--- src/rtl/gf2_31_pkg.sv ---
// Shared constants, FSM state type and reduction helper for the digit-serial GF(2^31) multiplier.
package gf2_31_pkg;

  localparam int M     = 31;
  localparam int D     = 4;
  localparam int N_DIG = (M + D - 1) / D;
  localparam int B_W   = N_DIG * D;
  localparam int CNT_W = $clog2(N_DIG);

  // h(x) = x^31 + x^13 + x^8 + x^3 + 1, stored without the x^M term
  localparam logic [M-1:0] H_POLY = 31'h0000_2109;

  typedef enum logic [1:0] {
    ST_IDLE = 2'd0,
    ST_BUSY = 2'd1,
    ST_DONE = 2'd2
  } state_e;

  // Fold an (M+D)-bit word back to M bits; valid while deg(H_POLY) + D - 1 < M.
  function automatic logic [M-1:0] red_poly(input logic [M+D-1:0] v);
    logic [M-1:0] r;
    r = v[M-1:0];
    for (int k = 0; k < D; k++) begin
      r = r ^ ((H_POLY & {M{v[M+k]}}) << k);
    end
    return r;
  endfunction

endpackage

--- src/rtl/gf2_31_mul_ds_step.sv ---
// One digit step of the multiplier: acc_next = red((acc << D) ^ clmul(a, dig)), purely combinational.
module gf2_mul_digit_step #(
  parameter int              M      = gf2_31_pkg::M,
  parameter int              D      = gf2_31_pkg::D,
  parameter logic [M-1:0]    H_POLY = gf2_31_pkg::H_POLY
) (
  input  logic [M-1:0] acc_i,
  input  logic [M-1:0] a_i,
  input  logic [D-1:0] dig_i,
  output logic [M-1:0] acc_next_o
);

  logic [M+D-1:0] wide_s;

  // Shifted accumulator XOR the D-bit x M-bit carry-less partial products
  always_comb begin
    wide_s = {acc_i, {D{1'b0}}};
    for (int j = 0; j < D; j++) begin
      wide_s = wide_s ^ (({{D{1'b0}}, a_i} & {(M + D){dig_i[j]}}) << j);
    end
  end

  // Bits M..M+D-1 map onto x^k * h_low(x); one fold suffices for a low-degree h
  always_comb begin
    acc_next_o = wide_s[M-1:0];
    for (int k = 0; k < D; k++) begin
      acc_next_o = acc_next_o ^ ((H_POLY & {M{wide_s[M+k]}}) << k);
    end
  end

endmodule

--- src/rtl/gf2_31_mul_ds.sv ---
// Digit-serial GF(2^31) multiplier with valid/ready on both sides, one operation in flight.
// Optional build macro GF2_MUL_ZERO_BYPASS_EN: a zero operand goes straight to DONE with out_c = 0.
module gf2_31_mul_ds
  import gf2_31_pkg::*;
(
  input  logic         clk,
  input  logic         rst_n,
  input  logic         in_valid,
  output logic         in_ready,
  input  logic [M-1:0] in_a,
  input  logic [M-1:0] in_b,
  output logic         out_valid,
  input  logic         out_ready,
  output logic [M-1:0] out_c
);

  localparam logic [CNT_W-1:0] LAST_CNT = CNT_W'(N_DIG - 1);

  state_e           state_q, state_d;
  logic [M-1:0]     a_q, a_d;
  logic [B_W-1:0]   b_q, b_d;
  logic [M-1:0]     acc_q, acc_d;
  logic [CNT_W-1:0] cnt_q, cnt_d;
  logic             in_ready_q, in_ready_d;
  logic             out_valid_q, out_valid_d;
  logic [M-1:0]     out_c_q, out_c_d;
  logic [1:0]       rst_sync_q, rst_sync_d;

  logic             rst_done_s;
  logic             accept_s;
  logic [M-1:0]     acc_next_s;
`ifdef GF2_MUL_ZERO_BYPASS_EN
  logic             zero_op_s;
`endif

  // Reset asserts asynchronously; handshakes stay blocked until release has crossed two flops
  always_comb begin
    rst_sync_d = {rst_sync_q[0], 1'b1};
  end

  // Reset release synchroniser
  always_ff @(posedge clk or negedge rst_n) begin
    if (!rst_n) begin
      rst_sync_q <= 2'b00;
    end else begin
      rst_sync_q <= rst_sync_d;
    end
  end

  assign rst_done_s = rst_sync_q[1];
  assign accept_s   = in_valid & in_ready_q & rst_done_s;
`ifdef GF2_MUL_ZERO_BYPASS_EN
  assign zero_op_s  = (in_a == {M{1'b0}}) | (in_b == {M{1'b0}});
`endif

  gf2_mul_digit_step #(
    .M      (M),
    .D      (D),
    .H_POLY (H_POLY)
  ) u_step (
    .acc_i      (acc_q),
    .a_i        (a_q),
    .dig_i      (b_q[B_W-1 -: D]),
    .acc_next_o (acc_next_s)
  );

  // State and datapath registers
  always_ff @(posedge clk or negedge rst_n) begin
    if (!rst_n) begin
      state_q     <= ST_IDLE;
      a_q         <= {M{1'b0}};
      b_q         <= {B_W{1'b0}};
      acc_q       <= {M{1'b0}};
      cnt_q       <= {CNT_W{1'b0}};
      in_ready_q  <= 1'b1;
      out_valid_q <= 1'b0;
      out_c_q     <= {M{1'b0}};
    end else begin
      state_q     <= state_d;
      a_q         <= a_d;
      b_q         <= b_d;
      acc_q       <= acc_d;
      cnt_q       <= cnt_d;
      in_ready_q  <= in_ready_d;
      out_valid_q <= out_valid_d;
      out_c_q     <= out_c_d;
    end
  end

  // Next-state logic
  always_comb begin
    state_d = state_q;
    case (state_q)
      ST_IDLE: begin
        if (accept_s) begin
`ifdef GF2_MUL_ZERO_BYPASS_EN
          if (zero_op_s) begin
            state_d = ST_DONE;
          end else begin
            state_d = ST_BUSY;
          end
`else
          state_d = ST_BUSY;
`endif
        end else begin
          state_d = ST_IDLE;
        end
      end
      ST_BUSY: begin
        if (cnt_q == LAST_CNT) begin
          state_d = ST_DONE;
        end else begin
          state_d = ST_BUSY;
        end
      end
      ST_DONE: begin
        if (out_ready) begin
          state_d = ST_IDLE;
        end else begin
          state_d = ST_DONE;
        end
      end
      default: state_d = ST_IDLE;
    endcase
  end

  // Outputs are registered from the next state; b shifts left so its top digit is always current
  always_comb begin
    a_d         = a_q;
    b_d         = b_q;
    acc_d       = acc_q;
    cnt_d       = cnt_q;
    out_c_d     = out_c_q;
    in_ready_d  = (state_d == ST_IDLE);
    out_valid_d = (state_d == ST_DONE);
    case (state_q)
      ST_IDLE: begin
        if (accept_s) begin
          a_d   = in_a;
          b_d   = {{(B_W - M){1'b0}}, in_b};
          acc_d = {M{1'b0}};
          cnt_d = {CNT_W{1'b0}};
`ifdef GF2_MUL_ZERO_BYPASS_EN
          if (zero_op_s) begin
            out_c_d = {M{1'b0}};
          end else begin
            out_c_d = out_c_q;
          end
`endif
        end else begin
          a_d = a_q;
        end
      end
      ST_BUSY: begin
        acc_d = acc_next_s;
        b_d   = b_q << D;
        cnt_d = cnt_q + CNT_W'(1);
        if (cnt_q == LAST_CNT) begin
          out_c_d = acc_next_s;
        end else begin
          out_c_d = out_c_q;
        end
      end
      ST_DONE: begin
        out_c_d = out_c_q;
      end
      default: begin
        acc_d = {M{1'b0}};
        cnt_d = {CNT_W{1'b0}};
      end
    endcase
  end

  assign in_ready  = in_ready_q;
  assign out_valid = out_valid_q;
  assign out_c     = out_c_q;

endmodule

--- config.mk ---
export PLATFORM = asap7
export DESIGN_NAME = gf2_31_mul_ds
export DESIGN_NICKNAME = d
export VERILOG_FILES = /design/src/rtl/gf2_31_pkg.sv /design/src/rtl/gf2_31_mul_ds_step.sv /design/src/rtl/gf2_31_mul_ds.sv
export SDC_FILE = /design/constraint.sdc
export NUM_CORES = 1
export LEC_CHECK = 0
export BUFFER_PORTS_ARGS = -buffer_cell BUFx3_ASAP7_75t_R
export CAP_MARGIN = 20
export CORE_ASPECT_RATIO = 1.5
export CORE_UTILIZATION = 54
export CORNER = TC
export DETAILED_ROUTE_END_ITERATION = 8
export PLACE_DENSITY = 0.79
export REMOVE_ABC_BUFFERS = 1
export SLEW_MARGIN = 15
export SYNTH_ARGS = -nofsm -noshare
export SYNTH_HDL_FRONTEND = slang
export SYNTH_SLANG_ARGS = --single-unit
--- constraint.sdc ---
# times in ps, capacitances in fF
create_clock -name clk -period 265 [get_ports clk]
set_clock_uncertainty 10 [all_clocks]
set_input_delay 39.75 -clock clk [delete_from_list [all_inputs] [get_ports clk]]
set_output_delay 39.75 -clock clk [all_outputs]
set_load 5 [all_outputs]
==> results of run 1 <==
[sequential cells by signal, summed over array words and instances (netlist names)]
signal,flops
state_q,1
out_c,31
out_valid,1
a_q,31
acc_q,31
cnt_q,3
in_ready,1
rst_sync_q,2
b_q,32
[per-layer routing]
layer  vias up  part of all wire, %  wire [µm]  global-route usage [%]
M1        3107                    -          -                       -
M2        4777                   29        748                    22.2
M3         493                   59       1530                    27.0
M4          75                  9.0        234                    3.00
M5           0                  2.7         69                    2.78
M6           0                    0          0                       0
M7           -                    0          0                       0
[placed cells by master (no fill, tap or decap), types with 20 or more instances in the layout]
cell type	instances
TIEHIx1	134
NAND2x1	52
BUFx3	155
OAI22x1	32
DFFASRHQNx1	133
BUFx6f	31
INVx1	39
OA211x2	27
NOR2x1	113
AO21x1	34
AOI21x1	36
XNOR2x1	58
BUFx2	164
XNOR2x2	78
BUFx10	20
OA21x2	24
NOR2x2	34
[metrics by stage]
stage / worst slack [ps] / setup TNS [ps] / util [%]
2_1_floorplan: -395 / -20809 / -
3_5_place_dp: -35.0 / -1167 / 64.2
4_1_cts: -40.1 / -1640 / 73.3
5_1_grt: -47.5 / -2031 / 74.3
3_3_place_gp: -28.9 / -965 / 64.2
6_report: -43.8 / -1718 / 74.3
[area by class of cell]
class	instances	share of cell area, %
inverters	42	1.18
multi-input cells	525	38.8
tie cells	134	3.61
well taps	134	2.40
clock buffers	24	2.67
clock inverters	6	0.323
flip-flops and latches	133	31.0
repair buffers	362	20.0
[cells by family (layout without fill, tap and decap cells)]
group / count (synthesis) / after routing
compound gates: 161 / 161
flops: 133 / 133
other cells: 1 / 134
xor+xnor: 136 / 136
buf+inv: 110 / 434
simple gates: 228 / 228
[worst max-delay path by stage]
stage / startpoint / end / depth (start not counted)
after floorplan: state_q[0] / out_c[0] / 5
after CTS: b_q[31] / acc_q[3] / 7
after detailed placement: b_q[30] / out_c[22] / 8
final: b_q[31] / acc_q[4] / 7
after global routing: b_q[31] / acc_q[4] / 7
after global placement: b_q[30] / out_c[22] / 8
[worst max-delay path, stage by stage (launching register included)]
cell	delay (ps)
DFFASRHQNx1	66
BUFx6f	32
NOR2x1	19
XNOR2x2	38
XNOR2x2	29
XNOR2x2	36
XNOR2x1	26
OAI22x1	18
[timing repair]
action,CTS,global route
gates resized for setup,43,29
hold buffers,159,2
endpoints found under the setup margin,64,67
hold endpoints to repair,95,2
setup buffers,11,6
gates cloned,1,2
pin swaps,11,22
==> out/qor.txt, run 1 <==
status: complete, but fails checks
failing checks: negative setup slack
Post-layout nets: 1,281
Synth cell types: 28
Hold Crit Start: in_b[28]
Hold EP: b_q[28]
hold crit path type: in2reg
vias in the first global route: 8,364
Yosys reg bits: 133
crit path launch type: flip-flop
Final Wtd Congestion: 0.559
port bufs: 98
area grow syn2layout: 35.7%
Tot GR Track Use: 11.4%
Finished Layout Cells: 1,360
Post-synth ARST share: 100%
post-route cell area: 163 µm²
Max FO, Critical Path: 13
post-synthesis compound-gate area fraction: 15.3%
Worst Path Required: 313 ps
die width: 14.2 µm
first-pass GRT wire length: 4.11 mm
yosys warns: 1
Initial Utilization: 54.8%
Post-synth top cells: NOR2x1, DFFASRHQNx1, XNOR2x2
clock root buffer: BUFx4
register area share after synthesis: 42.1%
hold path cells: 5
adder-cell area share of the yosys netlist: 0%
Worst EP arrival: 357 ps
Core ar.: 219 µm²
Slew HR: 52.5%
num rows: 67
Tmin final: 309 ps
CTS tree: built
CP endpoint kind: flip-flop
synthesized area per cell: 0.156 µm²
worst-margin pin slew: 152 ps
Routed WL: 2.59 mm
CTS max path bufs: 2
# IOs: 99
register area: 50.4 µm²
CTS Sinks: 133
starting DRC count in detailed routing: 163
chip height: 20.2 µm
Clock Latency Late Sink: 86 ps
flop2flop setup slack: -44 ps
fillers: 936
max-cap viol count: 0
final worst-path setup slack: -43.8 ps
DP Cell Count: 1,150
Main synth FF type: DFFASRHQNx1
CTS clk-pin slew, worst paths: 15 ps
post-synth top area share: 42.1%
Multi-input gate area: 63.0 µm²
largest family of logic cells by synthesized area: XOR/XNOR gates
# H-tree levels: 4
CTS buffer count: 17
Area after DPL: 141 µm²
XOR/XNOR Fraction of Synth Area: 18.9%
Routed wire per std cell: 1.90 µm
Final HPWL DP: 1.68 mm
top-count cell post-synth: NOR2x1
Post-Synthesis Cell Area: 120 µm²
Post-Synthesis Cells: 769
Tcrit/Tclk final: 117%
Fin Hold WS: 5.68 ps
Antenna diodes: 0
maximum clock frequency: 3240 MHz
total grt overflow: 0
worst r2r dst: acc_q[4]
RSZ-0062 raised after global routing: yes
post-route ant nets: 0
Via Count: 8,452
R2R Path Start: b_q[31]
1st-pass router iterations: 4
max-slew violation count: 0
critical path class: reg2reg
Final Hold Fails: 0
largest net degree at the start of global routing: 34
DRC viols: 0
share of layout cells above drive strength 1: 47.6%
ranking of synthesized cells by area: DFFASRHQNx1, NOR2x1, XNOR2x2
final setup fails: 62
post-synth top area cell: DFFASRHQNx1
Vias per Instance: 6.21
Die Footprint: 287 µm²
Simple-Gate Fraction of Synth Area: 16.8%
R2R cell count: 7
Power of run 1 is left out: the tool's default activity adds up to more than one toggle a clock period on the data nets, which glitch-free logic cannot reach.
==> run 2: changes to the inputs <==
ABC_AREA = 1   (was default)
HOLD_SLACK_MARGIN = 10.0   (was default)
PLACE_DENSITY = 0.78   (was 0.79)
==> out/qor.txt, run 2 <==
Final Wtd Congestion: 0.554
fin util: 73.2%
Clock Latency Late Sink: 86 ps
DRC viols: 0
vias in the first global route: 9,142
R2R Path Start: b_q[28]
# H-tree levels: 4
total grt overflow: 0
Area after DPL: 148 µm²
Tmin final: 292 ps
commonest non-fill, non-tap cell in the layout: NOR2x1
die width: 14.6 µm
CTS max path bufs: 2
Vias per Instance: 6.18
Slew HR: 38.5%
first-pass GRT wire length: 4.39 mm
Hold EP: a_q[29]
Final Hold Fails: 0
largest net degree at the start of global routing: 45
Post-layout nets: 1,420
Clock power frac: 10.9%
Synth cell types: 30
crit path launch type: flip-flop
Worst Path Required: 333 ps
WP depth: 8
Yosys reg bits: 133
max-cap viol count: 0
synthesized area per cell: 0.144 µm²
Initial Utilization: 54.9%
Final HPWL DP: 1.81 mm
CTS Sinks: 133
Post-Synthesis Cells: 891
starting DRC count in detailed routing: 147
share of layout cells above drive strength 1: 41.8%
most frequent cells in the layout: NOR2x1, BUFx2, BUFx3
fraction of power spent switching nets: 43.4%
maximum clock frequency: 3430 MHz
CTS tree: built
1st-pass router iterations: 4
post-route cell area: 171 µm²
port bufs: 98
Max FO, Critical Path: 7
Hold Crit Start: in_a[29]
Finished Layout Cells: 1,505
register area share after synthesis: 39.4%
Routed wire per std cell: 1.82 µm
Die Footprint: 304 µm²
area grow syn2layout: 33.5%
Main synth FF type: DFFASRHQNx1
status: complete, but fails checks
CTS clk-pin slew, worst paths: 15 ps
final setup fails: 62
R2R cell count: 8
Tcrit/Tclk final: 110%
Core ar.: 233 µm²
hold path cells: 5
final worst-path setup slack: -26.7 ps
largest reg by FF count: b_q
cell with the largest stage delay on the worst path: DFFASRHQNx1
CTS buffer count: 17
max-slew violation count: 0
num rows: 69
Via Count: 9,294
worst r2r dst: out_c[25]
# IOs: 99
worst-margin pin slew: 197 ps
max incr delay on CP: 65 ps
critical path class: reg2reg
CP endpoint kind: flip-flop
cell family with most CP delay: XOR/XNOR gates
VDD IR-drop max: 8720 µV
combinational group share of total power: 67.0%
Tot GR Track Use: 11.3%
DP Cell Count: 1,273
RSZ-0062 raised after global routing: yes
top-count cell post-synth: NOR2x1
sequential power share: 22.2%
Worst EP arrival: 359 ps
failing checks: negative setup slack
Post-synth top cells: NOR2x1, DFFASRHQNx1, AO21x1
Critical path buffers and inverters: 2
crit-path cells: BUFx3 -> BUFx6f -> NOR2x1 -> XNOR2x2 -> XOR2x1 -> XOR2x2 -> NOR2x1 -> AO21x1
Post-Synthesis Cell Area: 128 µm²
flop2flop setup slack: -27 ps
yosys warns: 1
hold crit path type: in2reg
post-synth top area cell: DFFASRHQNx1
CP most frequent cell: NOR2x1
pwr/cell area: 32,100 mW/mm²
Net Switching: 2380 µW
post-synth top area share: 39.4%
Routed WL: 2.75 mm
ranking of synthesized cells by area: DFFASRHQNx1, NOR2x1, AO21x1
chip height: 20.9 µm
Int Pwr: 3110 µW
max FFs per register: 32
post-route ant nets: 0
Lkg Pwr: 0.125 µW
Post-synth ARST share: 100%
Antenna diodes: 0
clock root buffer: BUFx4
[run 2: changes by cell type after synthesis, sizes merged, moves of 16 or more]
cell,delta
NOR2,+101
XNOR2,-95
XOR2,+87
AO21,+79
INV,+31
OA211,-27
OA21,-24
NAND2,-23
AOI21,-19
OAI21,+16
[run 2: what timing repair did]
action                     CTS  global route
hold endpoints to repair   105            13
setup endpoints to repair   61            89
resized for setup           41            18
hold buffers               169            13
pin swaps                   32            26
gates cloned                 2             1
setup buffers               12             3
[run 2: logic make-up after synthesis]
logic type	share of synthesized area (%)
xor gates and xnor gates	16.4
other	0.0342
buffers and inverters	8.67
AOI/OAI and AO/OA	14.6
DFF	39.4
and+or+nand+nor	21.0
[run 2: worst reg2reg max path, stage delays in order (launching register included)]
cell and delay (ps):
DFFASRHQNx1 65, BUFx3 31, BUFx6f 26, NOR2x1 16, XNOR2x2 39, XOR2x1 26, XOR2x2 38, NOR2x1 11
AO21x1 23
[run 2: stage by stage]
| step | TNS, ps | hold slack, ps | total power, µW | setup slack [ps] |
|---|---|---|---|---|
| 6_report | -1015 | 15.3 | 5480 | -26.7 |
| 5_1_grt | -1411 | 10.3 | 5670 | -33.1 |
| 4_1_cts | -934 | 10.0 | 5420 | -25.1 |
| 3_5_place_dp | -945 | 40.3 | 4620 | -27.6 |
| 3_3_place_gp | -787 | 38.1 | 4590 | -25.5 |
| 2_1_floorplan | -17818 | 3.08 | 3920 | -171 |
[run 2: power by group through the flow]
stage	logic (µW)	clock network, µW	registers [µW]
3_3_place_gp	3380	0	1210
3_5_place_dp	3410	0	1210
5_1_grt	3820	620	1230
6_report	3670	596	1210
4_1_cts	3610	600	1210
2_1_floorplan	2570	0	1350
[run 2: per-layer routing]
metal  up-vias  track usage (%)  wire [µm]  share of wire (%)
M7           -                0          0                  0
M6           0                0          0                  0
M5           0             2.90         70                2.6
M4          85             2.73        232                8.5
M3         537             26.6       1590                 58
M2        5161             22.4        850                 31
M1        3511                -          -                  -
[run 2: cell type report]
cell class / instances / area, µm²
Multi-Input combinational cell: 605 / 67.6
Sequential cell: 133 / 50.4
Fill cell: 1051 / 62.5
Timing Repair Buffer: 390 / 34.5
Inverter: 73 / 3.46
Tap cell: 138 / 4.02
Clock buffer: 22 / 4.20
Tie cell: 134 / 5.86
Clock inverter: 10 / 0.846
[run 2: how the worst max path moves through the flow]
stage / start / to / slack [ps]
after global placement: b_q[28] / acc_q[4] / -26
after CTS: b_q[28] / out_c[26] / -25
after floorplan: in_ready / state_q[0] / -171
after global routing: b_q[28] / out_c[25] / -33
after detailed placement: b_q[28] / acc_q[4] / -28
final: b_q[28] / out_c[25] / -27
Power figures use the tool's default switching activity.
==> run 3: changes to the inputs <==
CAP_MARGIN = default   (was 20)
CTS_BUF_LIST = BUFx4_ASAP7_75t_R BUFx8_ASAP7_75t_R BUFx16f_ASAP7_75t_R   (was default)
==> out/qor.txt, run 3 (synthesis results as in run 2) <==
total grt overflow: 0
RSZ-0062 raised after global routing: yes
fin util: 77.6%
worst-margin pin slew: 218 ps
share of layout cells above drive strength 1: 45.8%
Post-layout nets: 1,537
Worst EP arrival: 375 ps
Die Footprint: 304 µm²
chip height: 20.9 µm
hold path cells: 6
DRC viols: 0
Vias per Instance: 6.20
status: complete, but fails checks
Lkg Pwr: 0.137 µW
port bufs: 98
Routed WL: 3.11 mm
dpl ws: -27.6 ps
Multi-input gate area: 67.2 µm²
1st-pass router iterations: 4
CTS clk-pin slew, worst paths: 15 ps
Final Wtd Congestion: 0.554
Tmin final: 299 ps
largest net degree at the start of global routing: 45
worst r2r dst: out_c[30]
M2 Routed Length: 907 µm
R2R Path Start: b_q[28]
max incr delay on CP: 69 ps
VDD IR-drop max: 9610 µV
crit path launch type: flip-flop
largest reg by FF count: b_q
Initial Utilization: 54.9%
failing checks: negative setup slack
Worst Path Required: 341 ps
maximum clock frequency: 3350 MHz
Hold EP: b_q[11]
first-pass GRT wire length: 4.66 mm
Clock Latency Late Sink: 110 ps
CTS tree: built
Slew HR: 32.0%
register area: 50.4 µm²
starting DRC count in detailed routing: 204
crit-path cells: BUFx5 -> NOR2x1 -> XNOR2x2 -> XOR2x2 -> XOR2x2 -> NOR2x1 -> AO21x1
Routed wire per std cell: 1.92 µm
post-route cell area: 181 µm²
post-route ant nets: 0
num rows: 69
area grow syn2layout: 41.5%
pwr/cell area: 32,000 mW/mm²
Hold Crit Start: in_b[11]
Core ar.: 233 µm²
# H-tree levels: 4
Area after DPL: 148 µm²
hold crit path type: in2reg
# IOs: 99
critical path class: reg2reg
Tot GR Track Use: 12.1%
M4 wire length: 302 µm
CTS buffer count: 17
CP endpoint kind: flip-flop
CTS Sinks: 133
R2R cell count: 7
vias in the first global route: 9,496
most frequent cells in the layout: BUFx2, NOR2x1, BUFx3
die width: 14.6 µm
Max FO, Critical Path: 15
max-cap viol count: 0
commonest non-fill, non-tap cell in the layout: BUFx2
CTS max path bufs: 2
Final Hold Fails: 0
cell with the largest stage delay on the worst path: DFFASRHQNx1
max FFs per register: 32
max-slew violation count: 0
flop2flop setup slack: -34 ps
Antenna diodes: 0
final worst-path setup slack: -33.9 ps
M3 Wirelength: 1.81 mm
Final HPWL DP: 1.81 mm
final setup fails: 61
fillers: 922
clock root buffer: BUFx4
Tcrit/Tclk final: 113%
Via Count: 10,064
-- run 3: final cells by class --
class                   count  share of cell area (%)
clock inverters            12                   0.531
clock buffers              20                    3.14
multi-input cells         605                    37.1
repair buffers            507                    24.1
inverters                  73                    1.92
well taps                 138                    2.22
flip-flops and latches    133                    27.8
tie cells                 134                    3.23
-- run 3: worst max-delay path, delay by kind of cell (launching register included) --
| kind | cells | cell delay [ps] |
|---|---|---|
| xor gates and xnor gates | 3 | 100 |
| DFF | 1 | 69 |
| and+or+nand+nor | 2 | 31 |
| AOI/OAI and AO/OA | 1 | 16 |
| buffers and inverters | 1 | 43 |
-- run 3: worst max path at each step --
stage	cells past startpoint	slack (ps)	endpoint	startpoint
floorplan	4	-171	state_q[0]	in_ready
global placement	8	-26	acc_q[4]	b_q[28]
detailed placement	9	-28	acc_q[4]	b_q[28]
CTS	9	-29	acc_q[4]	b_q[28]
global route	9	-40	acc_q[4]	b_q[28]
finish	7	-34	out_c[30]	b_q[28]
-- run 3: metrics by stage --
step           hold WS, ps  TNS (ps)  instances  total power (µW)
2_1_floorplan         3.08    -17818        945              3920
3_3_place_gp          38.1      -787       1273              4590
3_5_place_dp          40.3      -945       1273              4620
4_1_cts              -3.66     -1076       1577              5580
5_1_grt               9.57     -1721       1622              5970
6_report              12.0     -1309       1622              5800
-- run 3: metal layers --
| metal | GRT usage [%] | part of all wire [%] | vias to the layer above |
|---|---|---|---|
| M1 | - | - | 3744 |
| M5 | 3.46 | 2.9 | 2 |
| M7 | 0 | 0.032 | - |
| M3 | 28.5 | 58 | 698 |
| M6 | 0 | 0 | 2 |
| M2 | 23.5 | 29 | 5514 |
| M4 | 3.14 | 9.7 | 104 |
-- run 3: repair_timing --
item / in CTS / in global routing
setup buffers: 7 / 21
pin swaps: 8 / 11
resized for setup: 18 / 47
endpoints found under the setup margin: 63 / 136
hold buffers: 265 / 22
cloned: 0 / 3
endpoints found under the hold margin: 197 / 22
-- run 3: where the power goes --
group	internal, µW	switching, µW	total [µW]
sequential	973	240	1210
clock	479	294	772
combinational	1880	1930	3810
